**src/rtl/dmem_arbiter_pkg.sv**
```systemverilog
// ============================================================================
// dmem_arbiter_pkg : shared state and owner encodings for the data-memory arbiter
// Revision: 1.0
// ============================================================================
`default_nettype none

package dmem_arbiter_pkg;

    typedef enum logic [0:0] {
        S_CPU  = 1'b0,
        S_LOCK = 1'b1
    } arb_state_e;

    typedef enum logic [1:0] {
        OWN_NONE = 2'd0,
        OWN_CPU  = 2'd1,
        OWN_DBG  = 2'd2
    } owner_e;

    function automatic int unsigned cnt_width(input int unsigned limit);
        return $clog2(limit + 1);
    endfunction

endpackage

`default_nettype wire

```
**src/rtl/dmem_arbiter_starve_counter.sv**
```systemverilog
// ============================================================================
// starve_counter : saturating, clearable up-counter flagging when LIMIT is reached
// Revision: 1.0
// ============================================================================
`default_nettype none

module starve_counter #(
    parameter int unsigned LIMIT = 4,
    parameter int unsigned CW    = $clog2(LIMIT + 1)
) (
    input  logic          clk,
    input  logic          rst,
    input  logic          inc,
    input  logic          clr,
    output logic [CW-1:0] count,
    output logic          at_limit
);

    logic [CW-1:0] cnt_q;
    logic [CW-1:0] cnt_d;

    assign at_limit = (cnt_q == CW'(LIMIT));
    assign count    = cnt_q;

    always_comb begin
        cnt_d = cnt_q;
        if (clr) begin
            cnt_d = '0;
        end else if (inc && !at_limit) begin
            cnt_d = cnt_q + CW'(1);
        end
    end

    always_ff @(posedge clk) begin
        if (!rst) begin
            cnt_q <= '0;
        end else begin
            cnt_q <= cnt_d;
        end
    end

endmodule

`default_nettype wire

```
**src/rtl/dmem_arbiter.sv**
```systemverilog
// ============================================================================
// dmem_arbiter : shares the single-port data memory between the CPU MEM stage
//                and a debug/loader port (CPU priority, starvation slot, lock)
// Revision: 1.0
// ============================================================================
`default_nettype none

module dmem_arbiter
    import dmem_arbiter_pkg::*;
#(
    parameter int unsigned DW           = 16,
    parameter int unsigned AW           = 16,
    parameter int unsigned MEM_DEPTH    = 64,
    parameter int unsigned STARVE_LIMIT = 4
) (
    input  logic          clk,
    input  logic          rst,
    input  logic          cpu_req,
    input  logic          cpu_we,
    input  logic [AW-1:0] cpu_addr,
    input  logic [DW-1:0] cpu_wdata,
    output logic [DW-1:0] cpu_rdata,
    output logic          cpu_stall,
    input  logic          dbg_req,
    input  logic          dbg_we,
    input  logic          dbg_lock,
    input  logic [AW-1:0] dbg_addr,
    input  logic [DW-1:0] dbg_wdata,
    output logic          dbg_gnt,
    output logic          dbg_rvalid,
    output logic [DW-1:0] dbg_rdata,
    output logic          dbg_err,
    output logic [AW-1:0] mem_addr,
    output logic [DW-1:0] mem_wdata,
    output logic          mem_we,
    input  logic [DW-1:0] mem_rdata
);

    localparam int unsigned CW = cnt_width(STARVE_LIMIT);

    arb_state_e    state_q;
    arb_state_e    state_d;
    owner_e        owner;
    logic [CW-1:0] starve_cnt;
    logic          at_limit;
    logic          cnt_inc;
    logic          cnt_clr;
    logic          dbg_in_range;
    logic          dbg_rvalid_q;
    logic          dbg_rvalid_d;
    logic          dbg_err_q;
    logic          dbg_err_d;
    logic [DW-1:0] dbg_rdata_q;

    assign dbg_in_range = ({1'b0, dbg_addr} < (AW + 1)'(MEM_DEPTH));

    always_comb begin
        owner   = OWN_NONE;
        state_d = state_q;
        cnt_inc = 1'b0;
        cnt_clr = 1'b0;
        if (rst) begin
            if (state_q == S_LOCK) begin
                if (dbg_req) begin
                    owner = OWN_DBG;
                end
                // Lock release is sampled at the edge; this cycle stays debug-owned.
                if (!dbg_lock) begin
                    state_d = S_CPU;
                end
            end else begin
                if (dbg_req && (!cpu_req || at_limit)) begin
                    owner = OWN_DBG;
                end else if (cpu_req) begin
                    owner = OWN_CPU;
                end
                if (owner == OWN_DBG && dbg_lock) begin
                    state_d = S_LOCK;
                end
                cnt_inc = dbg_req && (owner != OWN_DBG);
                cnt_clr = !dbg_req || (owner == OWN_DBG);
            end
        end
    end

    always_comb begin
        mem_addr  = '0;
        mem_wdata = '0;
        mem_we    = 1'b0;
        cpu_rdata = '0;
        case (owner)
            OWN_CPU: begin
                mem_addr  = cpu_addr;
                mem_wdata = cpu_wdata;
                mem_we    = cpu_we;
                cpu_rdata = mem_rdata;
            end
            OWN_DBG: begin
                mem_addr  = dbg_addr;
                mem_wdata = dbg_wdata;
                mem_we    = dbg_we && dbg_in_range;
            end
            default: begin
                mem_we = 1'b0;
            end
        endcase
    end

    assign dbg_gnt      = (owner == OWN_DBG);
    assign cpu_stall    = rst && cpu_req && (owner != OWN_CPU);
    assign dbg_rvalid_d = dbg_gnt && !dbg_we && dbg_in_range;
    assign dbg_err_d    = dbg_gnt && !dbg_in_range;

    always_ff @(posedge clk) begin
        if (!rst) begin
            state_q      <= S_CPU;
            dbg_rvalid_q <= 1'b0;
            dbg_err_q    <= 1'b0;
            dbg_rdata_q  <= '0;
        end else begin
            state_q      <= state_d;
            dbg_rvalid_q <= dbg_rvalid_d;
            dbg_err_q    <= dbg_err_d;
            if (dbg_rvalid_d) begin
                dbg_rdata_q <= mem_rdata;
            end
        end
    end

    assign dbg_rvalid = dbg_rvalid_q;
    assign dbg_err    = dbg_err_q;
    assign dbg_rdata  = dbg_rdata_q;

    starve_counter #(
        .LIMIT (STARVE_LIMIT),
        .CW    (CW)
    ) u_starve (
        .clk      (clk),
        .rst      (rst),
        .inc      (cnt_inc),
        .clr      (cnt_clr),
        .count    (starve_cnt),
        .at_limit (at_limit)
    );

endmodule

`default_nettype wire

```
**config.mk**
```make
export PLATFORM = asap7
export DESIGN_NAME = dmem_arbiter
export DESIGN_NICKNAME = d
export VERILOG_FILES = /design/src/rtl/dmem_arbiter_pkg.sv /design/src/rtl/dmem_arbiter_starve_counter.sv /design/src/rtl/dmem_arbiter.sv
export SDC_FILE = /design/constraint.sdc
export NUM_CORES = 1
export LEC_CHECK = 0
export BUFFER_PORTS_ARGS = -buffer_cell BUFx4_ASAP7_75t_R
export CORE_MARGIN = 1
export CORE_UTILIZATION = 45
export CORNER = TC
export CTS_BUF_LIST = BUFx4_ASAP7_75t_R BUFx8_ASAP7_75t_R
export CTS_CLUSTER_DIAMETER = 15
export CTS_CLUSTER_SIZE = 28
export DETAILED_ROUTE_END_ITERATION = 10
export PLACE_DENSITY = 0.95
export SYNTH_ARGS = -nofsm -noshare
export SYNTH_HDL_FRONTEND = slang
export SYNTH_HIERARCHICAL = 1
export SYNTH_MINIMUM_KEEP_SIZE = 0
export SYNTH_SLANG_ARGS = --single-unit
export TNS_END_PERCENT = 10
```
**constraint.sdc**
```tcl
# times in ps, capacitances in fF
create_clock -name clk -period 659 [get_ports clk]
set_clock_uncertainty 10 [all_clocks]
set_input_delay 98.85 -clock clk [delete_from_list [all_inputs] [get_ports clk]]
set_output_delay 98.85 -clock clk [all_outputs]
set_load 0.5 [all_outputs]
```
==> impl_metrics.json, run 1 <==
{
  "wl_m4_um": 124,
  "via_per_inst": 6.20,
  "instances_no_fill": 402,
  "max_freq_mhz": 1900,
  "rr_worst_depth": 5,
  "io_buffers": 155,
  "slew_headroom_pct": 44.7,
  "first_global_vias": 2443,
  "initial_core_util_pct": 45.7,
  "ir_drop_mv": 0.839,
  "synth_seq_cells": 22,
  "drive_gt1_share_pct": 54.0,
  "min_path_type": "input port to register",
  "insertion_delay_ps": 52,
  "clockRootBuffer": "BUFx4",
  "status": "finished clean",
  "cts_resized": 0,
  "wl_um": 730,
  "drc": 0,
  "dp_cells": 398,
  "slew_violations": 0,
  "wl_m3_um": 301,
  "p_leak_nw": 43.3,
  "crit_path_start": "rst",
  "finalHoldViolations": 0,
  "grt_pass1_wl_mm": 1.14,
  "ant_nets": 0,
  "worstReg2RegStart": "u_starve/count[0]",
  "htreeDepth": 1,
  "cts_tree": "built",
  "clock-sinks": 22,
  "cts_made_buffers": 3,
  "grt_max_degree": 50,
  "core-area_um2": 53.5,
  "worst_slew_pin_slew_ps": 177,
  "critical_path_cell_count": 6,
  "worst-path-buf-inv": 3,
  "clk_path_buf_depth": 2,
  "critical-path-top-delay-family": "buffers and inverters",
  "grt_usage_pct": 9.90,
  "crit_path_end_kind": "output port",
  "maxCapViolations": 0,
  "finalCriticalPeriod_ps": 527,
  "syn_area_um2": 24.5,
  "fin_ws_ps": 132,
  "diodes": 0,
  "dieHeight_um": 9.37,
  "syn_inst": 207,
  "wirelength_m2_um": 272,
  "ios": 156,
  "postCtsSetupRepairBufs": 0,
  "cp_max_fo": 39,
  "clkPwrFrac_pct": 25.4,
  "nets": 436,
  "dpl_worst_slack_ps": 134,
  "cp_cell_sequence": "BUFx4, NAND2x1, AO31x2, INVx1, AO22x1, BUFx4",
  "syn_nets": 294,
  "avgSynthCellArea_um2": 0.118,
  "holdPathEnd": "state_q",
  "r2r-end": "dbg_err",
  "cp.arrival_ps": 418,
  "p_sw_share_pct": 23.5,
  "crit_required_ps": 550,
  "power.switching_uw": 23.6,
  "cts.reportedPaths.clkPinSlew_ps": 24,
  "post_drt_wl_per_cell_um": 1.82,
  "cpMaxStageDelayCell": "INVx1",
  "die_x_um": 9.37,
  "grt-ovfl-total": 0,
  "globalplace.congestion": 0.594,
  "total_power_uw": 100,
  "hpwl_um": 602,
  "r2r_slack_ps": 328,
  "period_share_pct": 80.0,
  "powerDensity_mw_per_mm2": 2470,
  "die_area_um2": 87.8,
  "rsz0062_at_grt": "no",
  "dr.pass1.iters": 3,
  "setup_viol": 0,
  "yosysWarnings": 33,
  "setup_tns_ps": 0,
  "seq_area_frac_synth_pct": 26.2,
  "ctsHoldBuffers": 0,
  "rows": 27,
  "combPwrFrac_pct": 35.0,
  "crit_path_max_incr_delay_ps": 83,
  "initialDrtViolationCount": 28,
  "holdWs_ps": 58.0,
  "whs_path_depth": 2,
  "path_common_cell": "BUFx4",
  "cp-start-kind": "input port",
  "worstSetupPathType": "input port to output port",
  "syn2layout_area_growth_pct": 66.3,
  "hold_start": "dbg_lock",
  "internal_power_uw": 76.8,
  "seqPwrFrac_pct": 39.6,
  "via_count": 2492,
  "synth_cell_types": 25
}
-- final cells by class --
type	instances	area (um^2)
repair buffers	155	15.8
multi-input cells	140	15.1
fillers	285	12.9
flip-flops and latches	22	6.42
well taps	54	1.57
inverters	27	1.30
clock buffers	4	0.481
-- worst max-delay path by stage --
stage                               end  slack, ps
after detailed placement  mem_wdata[13]        134
final                     mem_wdata[13]        132
after global routing      mem_wdata[13]        118
after CTS                 mem_wdata[13]        134
after global placement      mem_addr[3]        140
after floorplan           cpu_rdata[10]        293
-- cell usage after synthesis --
| cell type | number | area, um^2 |
|---|---|---|
| AND2x2 | 19 | 1.66 |
| INVx3 | 1 | 0.0729 |
| AOI21x1 | 1 | 0.117 |
| AO31x2 | 2 | 0.467 |
| NAND2x1 | 34 | 2.97 |
| OR4x1 | 20 | 2.04 |
| OR3x1 | 1 | 0.0875 |
| OAI21x1 | 17 | 1.98 |
| AO32x1 | 1 | 0.117 |
| BUFx12f | 1 | 0.262 |
| BUFx6f | 2 | 0.292 |
| INVx4 | 2 | 0.175 |
| OA211x2 | 1 | 0.117 |
| INVx1 | 24 | 1.05 |
| AND4x1 | 1 | 0.102 |
| NOR3x2 | 1 | 0.292 |
| AND3x1 | 5 | 0.437 |
| NOR2x1 | 1 | 0.0875 |
| AO22x1 | 32 | 4.20 |
| BUFx2 | 14 | 1.02 |
| AO21x1 | 1 | 0.0875 |
| AND3x2 | 1 | 0.102 |
| BUFx3 | 1 | 0.0875 |
| OA21x2 | 2 | 0.204 |
| DFFHQNx1 | 22 | 6.42 |
-- power groups by stage --
stage	registers, mW	logic (mW)	clock network [mW]
2_1_floorplan	0.0415	0.0119	0
3_3_place_gp	0.0415	0.0349	0
3_5_place_dp	0.0415	0.0353	0
4_1_cts	0.0398	0.0353	0.0255
5_1_grt	0.0398	0.0365	0.0267
6_report	0.0398	0.0351	0.0255
-- placed cells by master, fill, tap and decap left out --
| cell | netlist | layout |
|---|---|---|
| AND2x2 | 19 | 19 |
| AND3x1 | 5 | 5 |
| AND3x2 | 1 | 1 |
| AND4x1 | 1 | 1 |
| AO21x1 | 1 | 1 |
| AO22x1 | 32 | 32 |
| AO31x2 | 2 | 2 |
| AO32x1 | 1 | 1 |
| AOI21x1 | 1 | 1 |
| BUFx4 | 0 | 158 |
| BUFx8 | 0 | 1 |
| DFFHQNx1 | 22 | 22 |
| INVx1 | 24 | 24 |
| INVx3 | 1 | 1 |
| INVx4 | 2 | 2 |
| NAND2x1 | 34 | 34 |
| NOR2x1 | 1 | 1 |
| NOR3x2 | 1 | 1 |
| OA211x2 | 1 | 1 |
| OA21x2 | 2 | 2 |
| OAI21x1 | 17 | 17 |
| OR3x1 | 1 | 1 |
| OR4x1 | 20 | 20 |
-- stage by stage --
step / util [%] / cell area (um^2)
5_1_grt: 76.0 / 40.7
3_3_place_gp: 75.1 / 40.2
3_5_place_dp: 75.1 / 40.2
4_1_cts: 76.0 / 40.7
6_report: 76.0 / 40.7
2_1_floorplan: - / 24.5
-- layer usage --
metal  share of wire [%]  vias to the layer above  global-route usage [%]
M4                    17                       45                    5.96
M3                    41                      209                    17.1
M7                     0                        -                       0
M1                     -                     1000                       -
M2                    37                     1238                    22.7
M5                   4.2                        0                    2.89
M6                     0                        0                       0
-- cell families after synthesis --
group,Yosys count,share of synthesized area (%)
AO/OA/AOI/OAI,57,29.8
buffers and inverters,45,12.1
flip-flops,22,26.2
AND/OR/NAND/NOR,83,31.8
-- state kept, by name, indices dropped and copies added (netlist names) --
signal and cells:
u_starve/count 3, dbg_rdata 16, dbg_rvalid 1, dbg_err 1, state_q 1
(Power assumes the default switching activity.)
==> run 2, diff against run 1 <==
CORE_UTILIZATION = 38   (was 45)
PLACE_DENSITY = 0.88   (was 0.95)
clock period = 480 ps   (was 659 ps; I/O delays follow)
==> run 2 against run 1 <==
- setup slack lost 91 ps
- via count grew 0.52%
- clock-buffer cell count is the same
- non-clock buffer count grew 3
- sequential cell count is the same
- sequential share of layout area shrank 0.15 points
- clock power grew 36%
- critical path type is now register to output port
- critical endpoint is now mem_we
- largest cell class unchanged
- largest power group unchanged
==> impl_metrics.json, run 2 (synthesis results as in run 1) <==
{
  "hpwl_um": 625,
  "rr_worst_depth": 5,
  "max_freq_mhz": 2280,
  "post_drt_wl_per_cell_um": 1.88,
  "largest_register_ffs": 16,
  "setup_viol": 0,
  "drc": 0,
  "clock-sinks": 22,
  "insertion_delay_ps": 52,
  "crit_path_end_kind": "output port",
  "via_count": 2505,
  "rsz0062_at_grt": "no",
  "grt_usage_pct": 8.94,
  "grt_pass1_wl_mm": 1.17,
  "r2r-end": "dbg_err",
  "rows": 29,
  "core-area_um2": 62.6,
  "dpl_worst_slack_ps": 104,
  "finalCriticalPeriod_ps": 439,
  "instances_no_fill": 409,
  "dieHeight_um": 10.0,
  "initialDrtViolationCount": 68,
  "die_area_um2": 100,
  "crit_required_ps": 398,
  "via_per_inst": 6.12,
  "cts_tree": "built",
  "clk_path_buf_depth": 2,
  "worstSetupPathType": "register to output port",
  "whs_path_depth": 2,
  "maxCapViolations": 0,
  "grt-ovfl-total": 0,
  "finalHoldViolations": 0,
  "die_x_um": 10.0,
  "io_buffers": 155,
  "drive_gt1_share_pct": 54.4,
  "first_global_vias": 2387,
  "holdPathEnd": "state_q",
  "initial_core_util_pct": 39.1,
  "cts_resized": 0,
  "nets": 439,
  "cts_made_buffers": 3,
  "mostFrequentLayoutCell": "BUFx4",
  "total_power_uw": 138,
  "layout_common_cells": "BUFx4 (158), NAND2x1 (34), AO22x1 (32)",
  "status": "finished clean",
  "ios": 156,
  "wl_um": 768,
  "p_leak_nw": 43.8,
  "hold_start": "dbg_lock",
  "period_share_pct": 91.5,
  "cp.arrival_ps": 357,
  "setup_tns_ps": 0,
  "powerDensity_mw_per_mm2": 3360,
  "ant_nets": 0,
  "cp-start-kind": "register",
  "cts.reportedPaths.clkPinSlew_ps": 23,
  "fin_ws_ps": 40.8,
  "slew_violations": 0,
  "postCtsSetupRepairBufs": 0,
  "worstReg2RegStart": "u_starve/count[0]",
  "htreeDepth": 1,
  "cp_max_fo": 35,
  "r2r_slack_ps": 187,
  "grt_max_degree": 50,
  "diodes": 0,
  "min_path_type": "input port to register",
  "dp_cells": 405,
  "globalplace.congestion": 0.543,
  "clockRootBuffer": "BUFx4",
  "slew_headroom_pct": 43.2,
  "ir_drop_mv": 1.16,
  "dr.pass1.iters": 2,
  "worst_slew_pin_slew_ps": 182,
  "ctsHoldBuffers": 0,
  "syn2layout_area_growth_pct": 67.9
}
run 2: worst max-delay path by stage:
stage                     depth (start not counted)                end  slack (ps)         startpoint
after global placement                            6             mem_we         111  u_starve/count[0]
after detailed placement                          6             mem_we         104  u_starve/count[0]
after floorplan                                   7  u_starve/count[2]         160                rst
after global routing                              6             mem_we          27  u_starve/count[0]
after CTS                                         6             mem_we          44  u_starve/count[0]
final                                             6             mem_we          41  u_starve/count[0]
run 2: per-layer routing:
metal	up-vias	routed length [um]	GRT usage (%)
M1	1006	-	-
M2	1253	290	20.0
M3	204	301	15.4
M4	42	145	6.29
M5	0	31	2.47
M6	0	0	0
M7	-	0	0
run 2: final cells by class:
class / instances / area, um^2
fillers: 355 / 21.5
repair buffers: 158 / 16.1
clock buffers: 4 / 0.481
multi-input cells: 140 / 15.1
inverters: 27 / 1.30
flip-flops and latches: 22 / 6.42
well taps: 58 / 1.69
run 2: stage by stage:
| stage | util, % | hold slack, ps | instance area [um^2] |
|---|---|---|---|
| finish | 65.6 | 31.6 | 41.0 |
| floorplan | - | 57.5 | 24.5 |
| global placement | 64.8 | 58.3 | 40.6 |
| global route | 65.6 | 31.1 | 41.0 |
| CTS | 65.6 | 31.6 | 41.0 |
| detailed placement | 64.8 | 58.5 | 40.6 |
run 2: power by group:
part / switching [mW] / total (mW) / internal, mW
sequential: 0.000406 / 0.0546 / 0.0542
clock: 0.0163 / 0.0346 / 0.0183
combinational: 0.0156 / 0.0488 / 0.0332
total: 0.0323 / 0.138 / 0.106
run 2: worst max-delay path: stages, from the launching register on:
cell and delay [ps]:
DFFHQNx1 79, AND3x1 33, INVx1 14, AO31x2 24, INVx1 74, AO32x1 46
BUFx4 25
==> run 3, diff against run 2 <==
CORE_UTILIZATION = 42   (was 38)
PLACE_DENSITY = 0.91   (was 0.88)
SKIP_LAST_GASP = 1   (was default)
clock period = 500 ps   (was 480 ps; I/O delays follow)
==> run 3 against run 2 <==
- sequential power shrank 4.0%
- total power shrank 7.4%
- utilization grew 8.5 points
- clock power shrank 18%
- non-clock buffer count is the same
- cell count shrank 0.98%
- setup slack gained 22 ps
- via count grew 0.40%
- clock-buffer cell count shrank 1
- worst hold slack gained 2.7 ps
- global-route usage grew 1.2 points
- largest cell class unchanged
==> impl_metrics.json, run 3 (synthesis results as in run 1) <==
{
  "via_count": 2515,
  "initial_core_util_pct": 44.4,
  "rows": 27,
  "multi_input_area_um2": 15.1,
  "insertion_delay_ps": 53,
  "finalCriticalPeriod_ps": 437,
  "cts_resized": 0,
  "ios": 156,
  "fill_cells": 297,
  "p_leak_nw": 43.6,
  "holdPathEnd": "state_q",
  "grt_pass1_wl_mm": 1.19,
  "die_area_um2": 92.7,
  "whs_path_depth": 2,
  "ctsHoldBuffers": 0,
  "powerDensity_mw_per_mm2": 3130,
  "cp-start-kind": "register",
  "setup_viol": 0,
  "postCtsSetupRepairBufs": 0,
  "min_path_type": "input port to register",
  "clock-sinks": 22,
  "io_buffers": 155,
  "crit_path_end_kind": "output port",
  "drc": 0,
  "dr.pass1.iters": 2,
  "cts_tree": "built",
  "maxCapViolations": 0,
  "clockRootBuffer": "BUFx4",
  "slew_violations": 0,
  "ir_drop_mv": 1.25,
  "htreeDepth": 1,
  "r2r-end": "dbg_rdata[3]",
  "seqCellArea_um2": 6.42,
  "period_share_pct": 87.5,
  "grt_max_degree": 50,
  "crit_path_start": "u_starve/count[0]",
  "worstReg2RegStart": "u_starve/count[0]",
  "ant_nets": 0,
  "die_x_um": 9.63,
  "dieHeight_um": 9.63,
  "clk_path_buf_depth": 2,
  "initialDrtViolationCount": 37,
  "status": "finished clean",
  "first_global_vias": 2484,
  "core-area_um2": 55.1,
  "worstSetupPathType": "register to output port",
  "worst_slew_pin_slew_ps": 173,
  "setup_tns_ps": 0,
  "mostFrequentLayoutCell": "BUFx4",
  "syn2layout_area_growth_pct": 67.0,
  "rsz0062_at_grt": "no",
  "crit_required_ps": 415,
  "holdWs_ps": 34.2,
  "nets": 439,
  "slew_headroom_pct": 46.1,
  "wl_um": 789,
  "max_freq_mhz": 2290,
  "grt-ovfl-total": 0,
  "cts.reportedPaths.clkPinSlew_ps": 24,
  "layout_common_cells": "BUFx4 (158), NAND2x1 (34), AO22x1 (32)",
  "drive_gt1_share_pct": 54.4,
  "largest_register_ffs": 16,
  "finalHoldViolations": 0,
  "cts_made_buffers": 3,
  "r2r_slack_ps": 208,
  "cp.arrival_ps": 352,
  "hold_start": "dbg_lock",
  "grt_usage_pct": 10.2,
  "rr_worst_depth": 6,
  "cp_max_fo": 35,
  "diodes": 0,
  "globalplace.congestion": 0.564,
  "via_per_inst": 6.21,
  "post_drt_wl_per_cell_um": 1.95,
  "hpwl_um": 662
}
-- run 3: cell types whose count changed in the layout (fill, tap and decap cells not counted) --
cell,change
INVx3,+1
BUFx8,-1
-- run 3: routing by layer --
layer / vias up / routed length, um / GRT usage, %
M1: 1006 / - / -
M2: 1242 / 267 / 21.0
M3: 213 / 326 / 19.6
M4: 54 / 150 / 5.89
M5: 0 / 44 / 3.41
M6: 0 / 0 / 0
M7: - / 0 / 0
-- run 3: layout make-up --
class                   count  area share (%)
multi-input cells         140            36.9
clock inverters             1           0.179
clock buffers               3           0.750
well taps                  54            3.86
repair buffers            158            39.4
flip-flops and latches     22            15.7
inverters                  27            3.18
-- run 3: power breakdown --
group	internal, mW	total, mW	switching (mW)
Combinational	0.0318	0.0469	0.0151
Clock	0.0118	0.0285	0.0167
Sequential	0.0520	0.0524	0.000402
Total	0.0956	0.128	0.0322
-- run 3: worst max-delay path by stage --
stage | end | slack, ps
3_5_place_dp | mem_addr[3] | 104
3_3_place_gp | mem_addr[3] | 107
5_1_grt | mem_we | 49
2_1_floorplan | u_starve/count[2] | 177
6_report | mem_we | 63
4_1_cts | mem_addr[3] | 64
-- run 3: metrics by stage --
stage               worst slack [ps]  cells  util [%]  cell area (um^2)  total power, mW
finish                          62.7    405      74.1              40.8            0.128
global route                    49.2    405      74.1              40.8            0.132
CTS                             63.9    405      74.1              40.8            0.128
detailed placement               104    401      73.4              40.4            0.102
global placement                 107    401      73.4              40.4            0.101
floorplan                        177    207         -              24.5           0.0703
-- run 3: critical path, stage by stage (launching register included) --
cell and delay, ps:
DFFHQNx1 79, AND3x1 33, INVx1 15, AO31x2 24, INVx1 77, AO32x1 44, BUFx4 24
